The PDK used here is IHP SG13G2 with a modified .lib file: the timing, capacitance and power values were changed, while the .lef, .gds and wire RC files are unchanged. All results below are for the modified .lib, and differ from what the original PDK gives.

$ cat config.mk
export PLATFORM = ihp-sg13g2
export DESIGN_NAME = in_port_strobe_rx_flat
export DESIGN_NICKNAME = d
export VERILOG_FILES = /design/src/rtl/in_port_strobe_rx_pkg.sv /design/src/rtl/in_port_strobe_rx_if.sv /design/src/rtl/in_port_fifo.sv /design/src/rtl/in_port_strobe_rx.sv /design/src/flat_wrapper.sv
export SDC_FILE = /design/constraint.sdc
export NUM_CORES = 1
export LEC_CHECK = 0
export ABC_AREA = 1
export BUFFER_PORTS_ARGS = -buffer_cell sg13g2_buf_2
export CELL_PAD_IN_SITES_DETAIL_PLACEMENT = 0
export CELL_PAD_IN_SITES_GLOBAL_PLACEMENT = 1
export CORE_MARGIN = 30
export CORE_UTILIZATION = 45
export CTS_CLUSTER_DIAMETER = 60
export DETAILED_ROUTE_END_ITERATION = 6
export GPL_TIMING_DRIVEN = 1
export HOLD_SLACK_MARGIN = 0.02
export LIB_FILES = /design/modified/sg13g2_stdcell_typ_1p20V_25C.lib
export PLACE_DENSITY_LB_ADDON = 0.05
export SYNTH_ARGS = -nofsm -noshare
export SYNTH_HDL_FRONTEND = slang
export SYNTH_SLANG_ARGS = --single-unit
$ cat constraint.sdc
create_clock -name Clock -period 0.8 [get_ports Clock]
set_input_delay 0.08 -clock Clock [delete_from_list [all_inputs] [get_ports Clock]]
set_output_delay 0.08 -clock Clock [all_outputs]
set_load 0.01 [all_outputs]
$ cat src/rtl/in_port_strobe_rx_pkg.sv
// Shared constants for the CPU input-port strobe receiver.
package in_port_strobe_rx_pkg;

  localparam int WORD_WIDTH          = 32;
  localparam int IN_PORT_DEPTH       = 4;
  localparam int IN_PORT_SYNC_STAGES = 2;

endpackage

$ cat src/rtl/in_port_strobe_rx_if.sv
// Strobe/data/read bus between the external source, the datapath and the receiver.
interface in_port_strobe_rx_if #(
  parameter int WIDTH = 32
);
  logic             strobe;
  logic [WIDTH-1:0] input_data;
  logic             InPortout;
  logic [WIDTH-1:0] BusMuxInInPortout;
  logic             in_valid;
  logic             in_full;
  logic             overflow;
  logic             underflow;

  modport master (
    output strobe, input_data, InPortout,
    input  BusMuxInInPortout, in_valid, in_full, overflow, underflow
  );

  modport slave (
    input  strobe, input_data, InPortout,
    output BusMuxInInPortout, in_valid, in_full, overflow, underflow
  );
endinterface

$ cat src/rtl/in_port_fifo.sv
// Small synchronous FIFO with combinational head read, last-popped hold and sticky error flags.
module in_port_fifo #(
  parameter int WIDTH = 32,
  parameter int DEPTH = 4
) (
  input  logic             i_clk,
  input  logic             i_srst,
  input  logic             i_push,
  input  logic             i_pop,
  input  logic [WIDTH-1:0] i_data,
  output logic [WIDTH-1:0] o_rdata,
  output logic             o_empty,
  output logic             o_full,
  output logic             o_overflow,
  output logic             o_underflow
);
  localparam int PTR_W = $clog2(DEPTH);
  localparam int CNT_W = PTR_W + 1;
  localparam logic [PTR_W-1:0] PTR_ONE  = PTR_W'(1);
  localparam logic [CNT_W-1:0] CNT_ONE  = CNT_W'(1);
  localparam logic [CNT_W-1:0] CNT_FULL = CNT_W'(DEPTH);

  logic [WIDTH-1:0] r_mem [DEPTH];
  logic [PTR_W-1:0] r_wr_ptr;
  logic [PTR_W-1:0] r_rd_ptr;
  logic [CNT_W-1:0] r_count;
  logic [WIDTH-1:0] r_last;
  logic             r_overflow;
  logic             r_underflow;

  logic w_empty;
  logic w_full;
  logic w_do_push;
  logic w_do_pop;

  assign w_empty   = (r_count == '0);
  assign w_full    = (r_count == CNT_FULL);
  assign w_do_pop  = i_pop & ~w_empty;
  // A pop at full frees the slot this push lands in.
  assign w_do_push = i_push & (~w_full | w_do_pop);

  always_ff @(posedge i_clk) begin
    if (!i_srst && w_do_push) begin
      r_mem[r_wr_ptr] <= i_data;
    end
  end

  always_ff @(posedge i_clk) begin
    if (i_srst) begin
      r_wr_ptr    <= '0;
      r_rd_ptr    <= '0;
      r_count     <= '0;
      r_last      <= '0;
      r_overflow  <= 1'b0;
      r_underflow <= 1'b0;
    end else begin
      if (w_do_push) begin
        r_wr_ptr <= r_wr_ptr + PTR_ONE;
      end
      if (w_do_pop) begin
        r_rd_ptr <= r_rd_ptr + PTR_ONE;
        r_last   <= r_mem[r_rd_ptr];
      end
      case ({w_do_push, w_do_pop})
        2'b10:   r_count <= r_count + CNT_ONE;
        2'b01:   r_count <= r_count - CNT_ONE;
        default: r_count <= r_count;
      endcase
      if (i_push && w_full && !i_pop) begin
        r_overflow <= 1'b1;
      end
      if (i_pop && w_empty) begin
        r_underflow <= 1'b1;
      end
    end
  end

  assign o_rdata     = w_empty ? r_last : r_mem[r_rd_ptr];
  assign o_empty     = w_empty;
  assign o_full      = w_full;
  assign o_overflow  = r_overflow;
  assign o_underflow = r_underflow;

endmodule

$ cat src/rtl/in_port_strobe_rx.sv
// Input-port receiver: synchronizes the source strobe, queues words, and serves the head to the bus mux.
module in_port_strobe_rx
  import in_port_strobe_rx_pkg::*;
#(
  parameter int WIDTH       = WORD_WIDTH,
  parameter int DEPTH       = IN_PORT_DEPTH,
  parameter int SYNC_STAGES = IN_PORT_SYNC_STAGES
) (
  input logic              Clock,
  input logic              clear,
  in_port_strobe_rx_if.slave port
);
  logic [SYNC_STAGES-1:0] r_sync;
  logic [SYNC_STAGES-1:0] r_sync_live;
  logic                   r_sync_prev;
  logic                   r_armed;
  logic                   r_rd_q;

  logic             w_sync_out;
  logic             w_sync_live;
  logic             w_push;
  logic             w_pop;
  logic [WIDTH-1:0] w_rdata;
  logic             w_empty;
  logic             w_full;
  logic             w_overflow;
  logic             w_underflow;

  assign w_sync_out  = r_sync[SYNC_STAGES-1];
  assign w_sync_live = r_sync_live[SYNC_STAGES-1];

  // r_sync_live marks when the chain holds real samples rather than reset zeros; a strobe
  // must be seen low after clear before its rising edge counts, so a held level never pushes.
  always_ff @(posedge Clock) begin
    if (clear) begin
      r_sync      <= '0;
      r_sync_live <= '0;
      r_sync_prev <= 1'b0;
      r_armed     <= 1'b0;
      r_rd_q      <= 1'b0;
    end else begin
      r_sync      <= {r_sync[SYNC_STAGES-2:0], port.strobe};
      r_sync_live <= {r_sync_live[SYNC_STAGES-2:0], 1'b1};
      r_sync_prev <= w_sync_out;
      if (w_sync_live && !w_sync_out) begin
        r_armed <= 1'b1;
      end
      r_rd_q <= port.InPortout;
    end
  end

  assign w_push = w_sync_live & w_sync_out & ~r_sync_prev & r_armed;
  assign w_pop  = port.InPortout & ~r_rd_q;

  in_port_fifo #(
    .WIDTH (WIDTH),
    .DEPTH (DEPTH)
  ) u_fifo (
    .i_clk       (Clock),
    .i_srst      (clear),
    .i_push      (w_push),
    .i_pop       (w_pop),
    .i_data      (port.input_data),
    .o_rdata     (w_rdata),
    .o_empty     (w_empty),
    .o_full      (w_full),
    .o_overflow  (w_overflow),
    .o_underflow (w_underflow)
  );

  assign port.BusMuxInInPortout = w_rdata;
  assign port.in_valid          = ~w_empty;
  assign port.in_full           = w_full;
  assign port.overflow          = w_overflow;
  assign port.underflow         = w_underflow;

endmodule

$ cat src/flat_wrapper.sv
// flat-port wrapper written by rule: the top's interface ports become plain ports
module in_port_strobe_rx_flat import in_port_strobe_rx_pkg::*;
#(
  parameter int WIDTH       = WORD_WIDTH,
  parameter int DEPTH       = IN_PORT_DEPTH,
  parameter int SYNC_STAGES = IN_PORT_SYNC_STAGES
)
  (Clock, clear, port_strobe, port_input_data, port_InPortout, port_BusMuxInInPortout, port_in_valid, port_in_full, port_overflow, port_underflow);
  in_port_strobe_rx_if #(.WIDTH(WIDTH)) port_i ();
  input logic Clock;
  input logic clear;
  input wire logic [$bits(port_i.strobe)-1:0] port_strobe;
  input wire logic [$bits(port_i.input_data)-1:0] port_input_data;
  input wire logic [$bits(port_i.InPortout)-1:0] port_InPortout;
  output wire logic [$bits(port_i.BusMuxInInPortout)-1:0] port_BusMuxInInPortout;
  output wire logic [$bits(port_i.in_valid)-1:0] port_in_valid;
  output wire logic [$bits(port_i.in_full)-1:0] port_in_full;
  output wire logic [$bits(port_i.overflow)-1:0] port_overflow;
  output wire logic [$bits(port_i.underflow)-1:0] port_underflow;
  assign port_i.strobe = port_strobe;
  assign port_i.input_data = port_input_data;
  assign port_i.InPortout = port_InPortout;
  assign port_BusMuxInInPortout = port_i.BusMuxInInPortout;
  assign port_in_valid = port_i.in_valid;
  assign port_in_full = port_i.in_full;
  assign port_overflow = port_i.overflow;
  assign port_underflow = port_i.underflow;
  in_port_strobe_rx #(.WIDTH(WIDTH), .DEPTH(DEPTH), .SYNC_STAGES(SYNC_STAGES)) u_core (.Clock(Clock), .clear(clear), .port(port_i));
endmodule
$ cat ihp-sg13g2_excerpts/config.mk
# Some lines of ihp-sg13g2/config.mk
# The design's config.mk overrides what is set with ?=.
export DONT_USE_CELLS += \
sg13g2_lgcp_1 \
sg13g2_sighold \
sg13g2_slgcp_1 \
sg13g2_dfrbp_2
export CORE_MARGIN ?= 17.5
export PLACE_DENSITY ?= 0.65
export MIN_ROUTING_LAYER    ?= Metal2
export MAX_ROUTING_LAYER    ?= Metal5
$ cat ihp-sg13g2_excerpts/tech.lef
# Some lines of ihp-sg13g2/lef/sg13g2_tech.lef
LAYER Metal1
  TYPE ROUTING ;
  DIRECTION HORIZONTAL ;
  PITCH 0.42 ;
  WIDTH 0.16 ;
END Metal1
LAYER Metal2
  TYPE ROUTING ;
  DIRECTION VERTICAL ;
  PITCH 0.48 ;
  WIDTH 0.20 ;
END Metal2
LAYER Metal3
  TYPE ROUTING ;
  DIRECTION HORIZONTAL ;
  PITCH 0.42 ;
  WIDTH 0.20 ;
END Metal3
LAYER Metal4
  TYPE ROUTING ;
  DIRECTION VERTICAL ;
  PITCH 0.48 ;
  WIDTH 0.20 ;
END Metal4
LAYER Metal5
  TYPE ROUTING ;
  DIRECTION HORIZONTAL ;
  PITCH 0.42 ;
  WIDTH 0.20 ;
END Metal5
# Some lines of ihp-sg13g2/lef/sg13g2_stdcell.lef
SITE CoreSite
  CLASS CORE ;
  SIZE 0.48 BY 3.78 ;
END CoreSite
$ cat ihp-sg13g2_excerpts/setRC.tcl
# Some lines of ihp-sg13g2/setRC.tcl
# Resistance in kohm and capacitance in pF, per um of wire. Final timing uses extracted values instead.
set_layer_rc -layer Metal2 -resistance 2.53519E-03 -capacitance 1.69121E-04
set_layer_rc -layer Metal3 -resistance 1.54329E-03 -capacitance 1.82832E-04
set_layer_rc -layer Metal4 -resistance 6.31424E-04 -capacitance 1.66454E-04
set_layer_rc -layer Metal5 -resistance 6.84051E-04 -capacitance 8.57431E-05
set_wire_rc -signal -resistance 2.07259E-03 -capacitance 1.73072E-04
set_wire_rc -clock -resistance 2.48603E-03 -capacitance 1.44812E-04
$ cat ihp-sg13g2_excerpts/modified/cells.lib
/* modified .lib: these are not the original PDK's values */
/* Excerpt of the modified library that the flow read. Cells: for some kinds of gate, the type with
   the most total area after synthesis (run 1). It also covers part of the worst setup path after
   synthesis (run 1). Some of that path's arcs have their delay table, with only the index points
   near the path's slews and loads. Where several tables fit an arc's edges, the slowest sets its
   delay; tables that set no delay on this path are left out. Further tables are examples, with
   their first few index points only. Everything else is left out. */
/* /design/modified/sg13g2_stdcell_typ_1p20V_25C.lib (modified) */
library (sg13g2_stdcell_typ_1p20V_25C) {
  delay_model : table_lookup;
  capacitive_load_unit (1,pf);
  leakage_power_unit : "1pW";
  time_unit : "1ns";
  voltage_unit : "1V";
  input_threshold_pct_fall : 50;
  input_threshold_pct_rise : 50;
  nom_voltage : 1.2;
  output_threshold_pct_fall : 50;
  output_threshold_pct_rise : 50;
  slew_lower_threshold_pct_fall : 20;
  slew_lower_threshold_pct_rise : 20;
  slew_upper_threshold_pct_fall : 80;
  slew_upper_threshold_pct_rise : 80;
  power_lut_template (POWER_7x7ds1) {
    variable_1 : input_transition_time;
    variable_2 : total_output_net_capacitance;
  }
  lu_table_template (TIMING_DELAY_7x7ds1) {
    variable_1 : input_net_transition;
    variable_2 : total_output_net_capacitance;
  }
  power_lut_template (passive_POWER_7x1ds1) {
    variable_1 : input_transition_time;
  }
  cell (sg13g2_a21oi_2) {
    area : 14.5152;
    cell_leakage_power : 228.946;
    pin (Y) {
      direction : "output";
      function : "!((A1*A2)+B1)";
      timing () {
        related_pin : "B1";
        timing_sense : negative_unate;
        timing_type : combinational;
        when : "(A1 * !A2)";
        cell_rise (TIMING_DELAY_7x7ds1) {
          index_1 ("0.0186, 0.0966");
          index_2 ("0.001, 0.0468");
          values ( \
            "0.0237175, 0.104547", \
            "0.038972, 0.125336" \
          );
        }
      }
      internal_power () {
        related_pin : "B1";
        rise_power (POWER_7x7ds1) {
          index_1 ("0.0186, 0.0966, 0.174");
          index_2 ("0.001, 0.0468");
          values ( \
            "0.00237328, 0.00291926", \
            "0.00236594, 0.0026831", \
            "0.00261649, 0.00255228" \
          );
        }
      }
    }
    pin (A1) {
      direction : "input";
      capacitance : 0.00755695;
    }
    pin (A2) {
      direction : "input";
      capacitance : 0.00790436;
    }
    pin (B1) {
      direction : "input";
      capacitance : 0.00733214;
    }
  }
  cell (sg13g2_and2_1) {
    area : 9.072;
    cell_leakage_power : 136.234;
    pin (X) {
      direction : "output";
      function : "(A*B)";
      timing () {
        related_pin : "A";
        timing_sense : positive_unate;
        timing_type : combinational;
        cell_rise (TIMING_DELAY_7x7ds1) {
          index_1 ("0.0186, 0.0966");
          index_2 ("0.001, 0.0234");
          values ( \
            "0.053701, 0.109416", \
            "0.0797746, 0.136278" \
          );
        }
      }
    }
    pin (A) {
      direction : "input";
      capacitance : 0.00259341;
    }
    pin (B) {
      direction : "input";
      capacitance : 0.00258684;
    }
  }
  cell (sg13g2_buf_16) {
    area : 45.36;
    cell_leakage_power : 1579.34;
    pin (X) {
      direction : "output";
      function : "A";
    }
    pin (A) {
      direction : "input";
      capacitance : 0.0184139;
    }
  }
  cell (sg13g2_buf_8) {
    area : 23.5872;
    pin (X) {
      direction : "output";
      function : "A";
      timing () {
        related_pin : "A";
        timing_sense : positive_unate;
        timing_type : combinational;
        cell_rise (TIMING_DELAY_7x7ds1) {
          index_1 ("0.0186, 0.0966");
          index_2 ("0.001, 0.1872");
          values ( \
            "0.0402267, 0.0926719", \
            "0.0674485, 0.12074" \
          );
        }
      }
    }
    pin (A) {
      direction : "input";
      capacitance : 0.00925104;
    }
  }
  cell (sg13g2_dfrbpq_1) {
    area : 48.9888;
    cell_leakage_power : 515.621;
    pin (Q) {
      direction : "output";
      function : "IQ";
      timing () {
        related_pin : "CLK";
        timing_sense : non_unate;
        timing_type : rising_edge;
        cell_rise (TIMING_DELAY_7x7ds1) {
          index_1 ("0.0186, 0.0966");
          index_2 ("0.001, 0.0234");
          values ( \
            "0.117234, 0.166167", \
            "0.145412, 0.194776" \
          );
        }
      }
    }
    pin (CLK) {
      direction : "input";
      capacitance : 0.0026035;
      internal_power () {
        rise_power (passive_POWER_7x1ds1) {
          index_1 ("0.0186, 0.0966, 0.174");
          values ( \
            "0.00729089, 0.00703593, 0.00705335" \
          );
        }
      }
    }
    pin (D) {
      direction : "input";
      capacitance : 0.00133444;
    }
    pin (RESET_B) {
      direction : "input";
      capacitance : 0.00478146;
    }
    ff (IQ,IQN) {
      clear : "RESET_B'";
      clocked_on : "CLK";
      next_state : "D";
    }
  }
  cell (sg13g2_inv_1) {
    area : 5.4432;
    cell_leakage_power : 110.256;
    pin (Y) {
      direction : "output";
      function : "!(A)";
    }
    pin (A) {
      direction : "input";
      capacitance : 0.00329757;
    }
  }
  cell (sg13g2_inv_4) {
    area : 10.8864;
    pin (Y) {
      direction : "output";
      function : "!(A)";
      timing () {
        related_pin : "A";
        timing_sense : negative_unate;
        timing_type : combinational;
        cell_fall (TIMING_DELAY_7x7ds1) {
          index_1 ("0.0186, 0.0966");
          index_2 ("0.001, 0.0936, 0.156");
          values ( \
            "0.0113852, 0.05048, 0.0748601", \
            "0.0223862, 0.0823739, 0.108896" \
          );
        }
      }
    }
    pin (A) {
      direction : "input";
      capacitance : 0.0129043;
    }
  }
  cell (sg13g2_nand2_1) {
    area : 7.2576;
    cell_leakage_power : 69.8712;
    pin (Y) {
      direction : "output";
      function : "!(A*B)";
    }
    pin (A) {
      direction : "input";
      capacitance : 0.00288593;
    }
    pin (B) {
      direction : "input";
      capacitance : 0.00297812;
    }
  }
  cell (sg13g2_nand2_2) {
    area : 10.8864;
    pin (Y) {
      direction : "output";
      function : "!(A*B)";
      timing () {
        related_pin : "A";
        timing_sense : negative_unate;
        timing_type : combinational;
        cell_fall (TIMING_DELAY_7x7ds1) {
          index_1 ("0.0186, 0.0966");
          index_2 ("0.001, 0.0468, 0.078");
          values ( \
            "0.0224848, 0.104074, 0.157938", \
            "0.039418, 0.137607, 0.192125" \
          );
        }
      }
    }
    pin (A) {
      direction : "input";
      capacitance : 0.00559162;
    }
    pin (B) {
      direction : "input";
      capacitance : 0.00571313;
    }
  }
  cell (sg13g2_nor2_2) {
    area : 10.8864;
    cell_leakage_power : 179.13;
    pin (Y) {
      direction : "output";
      function : "!(A+B)";
      timing () {
        related_pin : "B";
        timing_sense : negative_unate;
        timing_type : combinational;
        cell_rise (TIMING_DELAY_7x7ds1) {
          index_1 ("0.0186, 0.0966");
          index_2 ("0.001, 0.0234, 0.039");
          values ( \
            "0.0186365, 0.0595903, 0.086985", \
            "0.0309509, 0.0799452, 0.107955" \
          );
        }
      }
      internal_power () {
        related_pin : "B";
        rise_power (POWER_7x7ds1) {
          index_1 ("0.0186, 0.0966");
          index_2 ("0.001, 0.0234");
          values ( \
            "0.00275775, 0.00328227", \
            "0.00272641, 0.0029132" \
          );
        }
      }
    }
    pin (A) {
      direction : "input";
      capacitance : 0.00574529;
    }
    pin (B) {
      direction : "input";
      capacitance : 0.00554828;
    }
  }
  cell (sg13g2_o21ai_1) {
    area : 9.072;
    cell_leakage_power : 178.562;
    pin (Y) {
      direction : "output";
      function : "!((A1+A2)*B1)";
      timing () {
        related_pin : "A1";
        timing_sense : negative_unate;
        timing_type : combinational;
        cell_rise (TIMING_DELAY_7x7ds1) {
          index_1 ("0.0186, 0.0966");
          index_2 ("0.001, 0.0234");
          values ( \
            "0.0454522, 0.152066", \
            "0.0648368, 0.174102" \
          );
        }
      }
    }
    pin (A1) {
      direction : "input";
      capacitance : 0.00431558;
    }
    pin (A2) {
      direction : "input";
      capacitance : 0.00427597;
    }
    pin (B1) {
      direction : "input";
      capacitance : 0.00410833;
    }
  }
  cell (sg13g2_tiehi) {
    area : 7.2576;
    cell_leakage_power : 96.9704;
    pin (L_HI) {
      direction : "output";
      function : "1";
    }
  }
}
# results with the modified .lib
Cells and area after synthesis (run 1), for the excerpt's cell types
cells by type
  cell type         number  area of all instances (sq um)
  dfrbpq_1          178     8720.0
  a21oi_2           114     1654.7
  nor2_2            116     1262.8
  buf_16            24      1088.6
  nand2_1           66      479.0
  o21ai_1           33      299.4
  inv_1             47      255.8
  buf_8             5       117.9
  nand2_2           2       21.8
  inv_4             1       10.9
  and2_1            1       9.1
  tiehi             1       7.3
  other types (11)  372     3313.1
  total             960     17240.4

Cell delays on the worst setup path before layout (run 1)
Ideal clock, no wire load.

start of the path
  path type = register to register
  clock arrival at the launching flip-flop = 0.0000 ns

arc by arc
  cell type  arc       edges         slew at the input (ns)  fanout  load capacitance (pF)  cell delay (ns)  output arrival (ns)
  dfrbpq_1   CLK -> Q  rise -> rise  0.0000                  1       0.0131                 0.1370           0.1370
  inv_4      A -> Y    rise -> fall  0.0478                  3       0.0122                 0.0212           0.1581
  nor2_2     B -> Y    fall -> rise  0.0144                  1       0.0060                 0.0269           0.1851
  nand2_2    B -> Y    rise -> fall  0.0254                  6       0.0210                 0.0646           0.2496
  nor2_2     A -> Y    fall -> rise  0.0598                  2       0.0086                 0.0455           0.2951
  nand2_2    A -> Y    rise -> fall  0.0341                  4       0.0214                 0.0636           0.3588
  nor3_2     C -> Y    fall -> rise  0.0616                  1       0.0094                 0.0587           0.4174
  buf_8      A -> X    rise -> rise  0.0602                  10      0.1242                 0.0898           0.5072
  buf_16     A -> X    rise -> rise  0.0539                  10      0.0569                 0.0606           0.5678
  nor2_2     B -> Y    rise -> fall  0.0213                  1       0.0072                 0.0170           0.5847
  a21oi_2    B1 -> Y   fall -> rise  0.0155                  1       0.0013                 0.0237           0.6084

at the end point
  arrival = 0.6084 ns
  required time = 0.7135 ns
  path slack = 0.1051 ns

# results with the modified .lib
==> results of run 1 <==
Yosys cell counts:
cell type / n
sg13g2_nor2_2: 116
sg13g2_nor2b_1: 38
sg13g2_tiehi: 1
sg13g2_o21ai_1: 33
sg13g2_inv_4: 1
sg13g2_a21o_1: 32
sg13g2_nor3_1: 12
sg13g2_nor3_2: 5
sg13g2_buf_4: 7
sg13g2_a21oi_2: 114
sg13g2_and2_1: 1
sg13g2_a21oi_1: 113
sg13g2_nor2b_2: 2
sg13g2_nand2_1: 66
sg13g2_inv_1: 47
sg13g2_buf_16: 24
sg13g2_dfrbpq_1: 178
sg13g2_buf_1: 16
sg13g2_nand2_2: 2
sg13g2_buf_8: 5
sg13g2_buf_2: 16
sg13g2_nor2_1: 129
sg13g2_nor4_1: 2
per-layer routing:
| layer | GRT usage [%] | part of all wire (%) | vias up |
|---|---|---|---|
| Metal5 | 0 | 0 | - |
| Metal4 | 0 | 0.73 | 0 |
| Metal3 | 10.86 | 45 | 51 |
| Metal2 | 15.08 | 55 | 3048 |
| Metal1 | - | - | 4046 |
placed cells by master, fill, tap and decap left out, drive strengths merged:
master       synthesis  routed
nor4                 2       2
inv                 48      48
buf                 68     326
and2                 1       1
dlygate4sd3          0      35
dfrbpq             178     178
a21o                32      32
nor2b               40      40
nand2               68      68
a21oi              227     227
nor3                17      17
nor2               245     245
tiehi                1     178
o21ai               33      33
power groups by stage:
| stage | Combinational [mW] | Clock, mW | Sequential, mW |
|---|---|---|---|
| floorplan | 2.00 | 0 | 8.73 |
| global placement | 3.34 | 0 | 8.80 |
| detailed placement | 3.39 | 0 | 8.81 |
| CTS | 3.63 | 7.52 | 8.77 |
| global route | 4.45 | 7.93 | 8.83 |
| finish | 3.93 | 7.38 | 8.79 |
cell type report:
| type | instances | share of cell area (%) |
|---|---|---|
| Clock buffer | 63 | 6.992 |
| Inverter | 48 | 1.206 |
| Tie cell | 178 | 5.538 |
| Timing Repair Buffer | 298 | 19.64 |
| Multi-Input combinational cell | 665 | 29.20 |
| Sequential cell | 178 | 37.43 |
worst max-delay path, cell delays in order (launching register included):
cell and delay (ns):
sg13g2_dfrbpq_2 0.19, sg13g2_buf_8 0.08, sg13g2_buf_8 0.06, sg13g2_a21o_1 0.06, sg13g2_o21ai_1 0.11, sg13g2_buf_1 0.07, sg13g2_buf_1 0.05, sg13g2_buf_1 0.05
sg13g2_buf_2 0.05, sg13g2_buf_1 0.05, sg13g2_buf_1 0.04, sg13g2_buf_2 0.05, sg13g2_nor2_2 0.02, sg13g2_a21oi_2 0.03, sg13g2_nor2_1 0.02
sequential cells by signal, indices dropped and copies added (netlist names), named ones only:
signal,count
u_core.u_fifo.o_overflow,1
u_core.r_sync_prev,1
u_core.u_fifo.r_count,3
u_core.u_fifo.r_mem,128
u_core.r_sync,2
u_core.u_fifo.r_last,32
u_core.u_fifo.o_underflow,1
u_core.u_fifo.r_rd_ptr,2
u_core.r_sync_live,2
u_core.u_fifo.r_wr_ptr,2
u_core.r_rd_q,1
u_core.r_armed,1
final timing paths:
| kind | start | to | slack (ns) | cells past startpoint |
|---|---|---|---|---|
| worst max register to register | flip-flop | u_core.u_fifo.r_last[6] | -0.20 | 14 |
| worst max-delay path | flip-flop | u_core.u_fifo.r_last[6] | -0.20 | 14 |
| worst min-delay path | u_core.r_sync_live[0] | u_core.r_sync_live[1] | 0.18 | 1 |
| worst min register to register | u_core.r_sync_live[0] | u_core.r_sync_live[1] | 0.18 | 1 |
cell families (layout without fill, tap and decap cells):
family | count (synthesis) | after routing | share of synthesized area [%]
AOI/OAI and AO/OA | 292 | 292 | 19.64
buffers and inverters | 116 | 409 | 10.65
DFF | 178 | 178 | 50.58
other | 1 | 178 | 0.04210
and+or+nand+nor | 373 | 373 | 19.09
stage by stage:
step           total power [mW]  hold slack (ns)  area [µm²]  utilization, %
2_1_floorplan             10.73           0.1348       18530               -
3_3_place_gp              12.14           0.1750       19420           51.57
3_5_place_dp              12.20           0.1771       19420           51.57
4_1_cts                   19.93           0.1610       21990           58.40
5_1_grt                   21.21           0.1562       23330           61.94
6_report                  20.10           0.1813       23330           61.94
timing repair:
action                                  CTS  global route
endpoints found under the setup margin   56           152
setup buffers                            23            34
hold buffers                             35             0
endpoints found under the hold margin   140             0
pin swaps                                13            44
gates resized for setup                  32           131
==> impl_metrics.py, run 1 <==
metrics = {
    "synthesis": {
        "synth_top_area_share_pct": 50.58,
        "proportion_of_synthesized_chip_area_in_sequential_cells_pct": 50.58,
        "synthesis.area_per_instance_um2": 17.96,
        "leading_cell_types_by_total_area_after_synthesis": "sg13g2_dfrbpq_1 51%, sg13g2_a21oi_2 9.6%, sg13g2_nor2_2 7.3%",
        "yosys.cell_types.count": 23,
        "area_leader_netlist": "sg13g2_dfrbpq_1",
        "synth_warnings": 1,
        "synth_seq_cells": 178,
        "syn_area_um2": 17240,
        "synthCells": 960,
    },
    "placement": {
        "post-place-cells": 1275,
        "number_of_buffers_added_on_ports": 71,
        "detailedPlace.worstSlack_ns": -0.003621,
        "hpwl_um": 23460,
        "place_congestion": 0.5114,
    },
    "global_routing": {
        "track_usage_pct": 6.391,
        "number_of_antenna_violations_at_the_first_check_in_global_routing": 0,
        "grt_pass1_wl_um": 48910,
        "number_of_global_route_vias_before_repair": 7535,
        "grt.overflow.total": 0,
        "largest_net_degree_at_the_start_of_global_routing": 17,
    },
    "layout": {
        "fin_cells": 1430,
        "ff_latch_area_um2": 8731,
        "post_route_cells_drive_above_1_share_pct": 38.18,
        "final.fill_count": 1973,
        "area.growth.synth_to_final_pct": 35.31,
        "finalNetCount": 1454,
        "multi_input_comb_area_um2": 6811,
        "antenna-diode-count": 0,
    },
    "drt": {
        "route.detailed.drc": 0,
        "postRouteAntennaNets": 0,
        "routed_metal3_length_um": 14250,
        "drt_pre_antenna_iters": 4,
        "routed-wl-metal4_um": 233,
        "detail_route.iter0.violations": 230,
        "routed_wl_um": 31960,
        "drt_wl_cell_um": 22.35,
        "vias_per_cell": 4.997,
        "metal2_layer_wirelength_in_the_final_routing_um": 17470,
        "dr_total_vias": 7145,
    },
    "status": {
        "outcome": "finished with violations",
        "violations": "max-fanout violations, negative setup slack",
    },
    "clock_tree": {
        "clk_latency_ns": 0.26,
        "cts_sinks": 178,
        "clk_transition_reported_paths_ns": 0.02,
        "clock_tree.root_cell": "sg13g2_buf_8",
        "cts-root-to-sink-buffers": 3,
        "clock_tree_from_tritoncts": "done",
        "h-tree-depth": 5,
        "numCtsBuffers": 49,
    },
    "pwr": {
        "p_int_mw": 14.40,
        "switching_power_mw": 5.693,
        "switching_part_of_the_total_pct": 28.33,
        "power_density_nw_per_um2": 861.6,
        "irDropWorstVdd_mv": 9.973,
        "sequentialPowerShare_pct": 43.7,
        "total_leakage_power_nw": 1615,
        "p_clk_share_pct": 36.7,
        "share_comb_of_total_power_pct": 19.6,
    },
    "die": {
        "ios": 72,
        "core-area_um2": 37660,
        "well_tap_count": 0,
        "fp-row-count": 51,
        "dieArea_um2": 65400,
        "start_util_pct": 45.78,
        "fp.dieH_um": 255.7,
        "die_w_um": 255.7,
    },
    "worst_setup_path": {
        "crit_required_ns": 0.98,
        "critPathArrivalTime_ns": 1.18,
        "critical_path_class": "reg -> reg",
        "timing.critical_path.fanout_max": 7,
        "end_kind": "flip-flop",
        "critPathLaunchType": "flip-flop",
    },
    "worst_hold_path": {
        "min_path_type": "reg -> reg",
    },
    "timing": {
        "hold_violations_final": 0,
        "skew_ns": 0.004801,
        "fin_ws_ns": -0.2009,
        "drv_fanout": 1,
        "fmaxAchievable_ghz": 0.9991,
        "tns_ns": -5.263,
        "unrepaired_setup_endpoints_after_global_routing": "yes",
        "finalMaxSlewViolations": 0,
        "tightestPinTransition_ns": 0.1601,
        "setup_viol_count_final": 33,
        "post-route-period-util_pct": 125.1,
        "max_slew_margin_pct": 93.61,
        "finalCriticalPeriod_ns": 1.001,
    },
    "run": {
        "maximum_capacitance_violations": 0,
    },
}
Power figures use the tool's default switching activity.
==> run 2: changes to the inputs <==
--- a/config.mk
+++ b/config.mk
@@ -17,6 +17,7 @@
 export HOLD_SLACK_MARGIN = 0.02
 export LIB_FILES = /design/modified/sg13g2_stdcell_typ_1p20V_25C.lib
 export PLACE_DENSITY_LB_ADDON = 0.05
+export REMOVE_ABC_BUFFERS = 1
 export SYNTH_ARGS = -nofsm -noshare
 export SYNTH_HDL_FRONTEND = slang
 export SYNTH_SLANG_ARGS = --single-unit
# results with the modified .lib
==> run 2 against run 1 <==
Net effect:
- the flow still finishes with violations (max-fanout violations, negative setup slack)
- combinational power up 21%
- sequential power about the same
- power is 4.2% higher
- register-to-register slack better by 0.02 ns
- non-clock buffer count grew 80
- maximum frequency increased by 1.4%
- clock power is essentially flat
- highest routed layer unchanged
==> impl_metrics.py, run 2 (synthesis gave the netlist of run 1 again) <==
metrics = {
    "worst_setup_path": {
        "critical_path.cell_chain": "buf_8, buf_1, buf_8, a21o_1, o21ai_1, buf_2, a21oi_2, buf_2",
        "end_kind": "output port",
        "critPathBufInv": 5,
        "timing.critical_path.fanout_max": 7,
        "crit_required_ns": 0.72,
        "critical-path-slowest-cell": "sg13g2_dfrbpq_2",
        "critPathArrivalTime_ns": 0.91,
        "critPathLaunchType": "flip-flop",
        "critPathMaxStageDelay_ns": 0.16,
        "critical_path.top_delay_family": "buffers and inverters",
        "critical_path_class": "reg -> out",
    },
    "die": {
        "fp-row-count": 51,
        "ios": 72,
        "die_w_um": 255.7,
        "well_tap_count": 0,
        "fp.dieH_um": 255.7,
        "dieArea_um2": 65400,
        "start_util_pct": 45.78,
        "core-area_um2": 37660,
    },
    "clock_tree": {
        "clk_transition_reported_paths_ns": 0.02,
        "h-tree-depth": 5,
        "clock_tree_from_tritoncts": "done",
        "clk_latency_ns": 0.26,
        "cts_sinks": 178,
        "clock_tree.root_cell": "sg13g2_buf_8",
        "numCtsBuffers": 49,
        "cts-root-to-sink-buffers": 3,
    },
    "layout": {
        "largest_register_ffs": 128,
        "finalNetCount": 1534,
        "ff_latch_area_um2": 8729,
        "mostFrequentLayoutCells": "178 x sg13g2_tiehi, 173 x sg13g2_dfrbpq_1, 138 x sg13g2_nor2_2",
        "post_route_cells_drive_above_1_share_pct": 38.08,
        "area.growth.synth_to_final_pct": 43.36,
        "registers.top_by_ff_count": "u_core.u_fifo.r_mem",
        "final.fill_count": 1855,
        "finalInstanceArea_um2": 24720,
        "reg.largest.list": "u_core.u_fifo.r_mem x128, u_core.u_fifo.r_last x32, u_core.u_fifo.r_count x3",
        "final_common_cell": "sg13g2_tiehi",
        "antenna-diode-count": 0,
        "multi_input_comb_area_um2": 6898,
    },
    "placement": {
        "postPlaceCellArea_um2": 19540,
        "number_of_buffers_added_on_ports": 71,
        "hpwl_um": 22930,
        "place_congestion": 0.5064,
    },
    "drt": {
        "detail_route.iter0.violations": 289,
        "routed_wl_um": 32790,
        "vias_per_cell": 4.948,
        "postRouteAntennaNets": 0,
        "drt_pre_antenna_iters": 4,
        "dr_total_vias": 7471,
        "drt_wl_cell_um": 21.72,
        "route.detailed.drc": 0,
    },
    "timing": {
        "finalMaxSlewViolations": 0,
        "tns_ns": -6.053,
        "post-route-period-util_pct": 123.4,
        "fin_ws_ns": -0.1871,
        "fmaxAchievable_ghz": 1.013,
        "skew_ns": 0.004468,
        "setup_viol_count_final": 52,
        "max_slew_margin_pct": 93.76,
        "finalCriticalPeriod_ns": 0.9871,
        "drv_fanout": 1,
        "tightestPinTransition_ns": 0.1564,
        "hold_violations_final": 0,
        "unrepaired_setup_endpoints_after_global_routing": "yes",
    },
    "status": {
        "violations": "max-fanout violations, negative setup slack",
        "outcome": "finished with violations",
    },
    "global_routing": {
        "grt_util_metal3_pct": 10.93,
        "grt_pass1_wl_um": 50860,
        "global_route_metal2_utilization_pct": 15.84,
        "grt.overflow.total": 0,
        "track_usage_pct": 6.577,
        "gr-usage-metal4_pct": 0,
        "number_of_global_route_vias_before_repair": 7912,
        "largest_net_degree_at_the_start_of_global_routing": 17,
        "grt_busiest_layer": "Metal2",
        "number_of_antenna_violations_at_the_first_check_in_global_routing": 0,
    },
    "run": {
        "maximum_capacitance_violations": 0,
    },
    "worst_hold_path": {
        "min_path_type": "reg -> reg",
    },
    "pwr": {
        "power_density_nw_per_um2": 847.2,
        "irDropWorstVdd_mv": 33.95,
        "total_leakage_power_nw": 1518,
    },
}
[run 2: repair_timing]
action                                  4_1_cts  5_1_grt
hold endpoints to repair                    136        0
setup buffers                               121       29
resized for setup                           132       96
endpoints found under the setup margin       90      170
hold buffers                                 36        0
pin swaps                                    38       32
gates cloned                                  0        0
[run 2: worst register-to-register path, stage by stage (launching register included)]
cell and delay, ns:
sg13g2_dfrbpq_2 0.16, sg13g2_buf_8 0.08, sg13g2_buf_8 0.06, sg13g2_buf_16 0.05, sg13g2_a21oi_2 0.04, sg13g2_nand2_2 0.04
sg13g2_o21ai_1 0.05, sg13g2_buf_1 0.07, sg13g2_buf_1 0.05, sg13g2_buf_1 0.05, sg13g2_buf_1 0.04, sg13g2_buf_1 0.05
sg13g2_buf_1 0.05, sg13g2_buf_1 0.04, sg13g2_nor2_1 0.02, sg13g2_a21oi_1 0.04, sg13g2_nor2_1 0.02
[run 2: routing by layer]
metal | wire length, µm | up-vias
Metal1 | - | 4218
Metal4 | 204 | 0
Metal2 | 18110 | 3211
Metal3 | 14480 | 42
Metal5 | 0 | -
[run 2: cell type report]
class / instances / share of cell area, %
Clock buffer: 63 / 6.600
Inverter: 48 / 1.145
Timing Repair Buffer: 378 / 23.80
Sequential cell: 178 / 35.32
Multi-Input combinational cell: 665 / 27.91
Tie cell: 178 / 5.227
[run 2: metrics by stage]
| step | hold WS, ns | utilization, % | power (mW) | setup slack (ns) | std cells |
|---|---|---|---|---|---|
| floorplan | 0.1159 | - | 10.57 | -0.9580 | 1069 |
| global placement | 0.1828 | 51.89 | 12.41 | 0.003851 | 1277 |
| detailed placement | 0.1821 | 51.89 | 12.45 | -0.01762 | 1277 |
| CTS | 0.1751 | 62.65 | 20.95 | -0.1892 | 1497 |
| global route | 0.1819 | 65.63 | 22.07 | -0.2742 | 1510 |
| finish | 0.1851 | 65.63 | 20.94 | -0.1871 | 1510 |
[run 2: where the power goes]
group / switching, mW / total [mW] / internal (mW)
Sequential: 0.277 / 8.77 / 8.49
Combinational: 2.68 / 4.75 / 2.08
Clock: 2.97 / 7.41 / 4.44
Total: 5.93 / 20.9 / 15.0
[run 2: path summary, 6_finish.rpt]
kind,end,start,slack (ns),cells past startpoint
max,port_BusMuxInInPortout[2],flip-flop,-0.19,8
max reg2reg,u_core.u_fifo.r_last[19],flip-flop,-0.18,16
min reg2reg,u_core.r_sync_live[1],u_core.r_sync_live[0],0.19,1
min,u_core.r_sync_live[1],u_core.r_sync_live[0],0.19,1
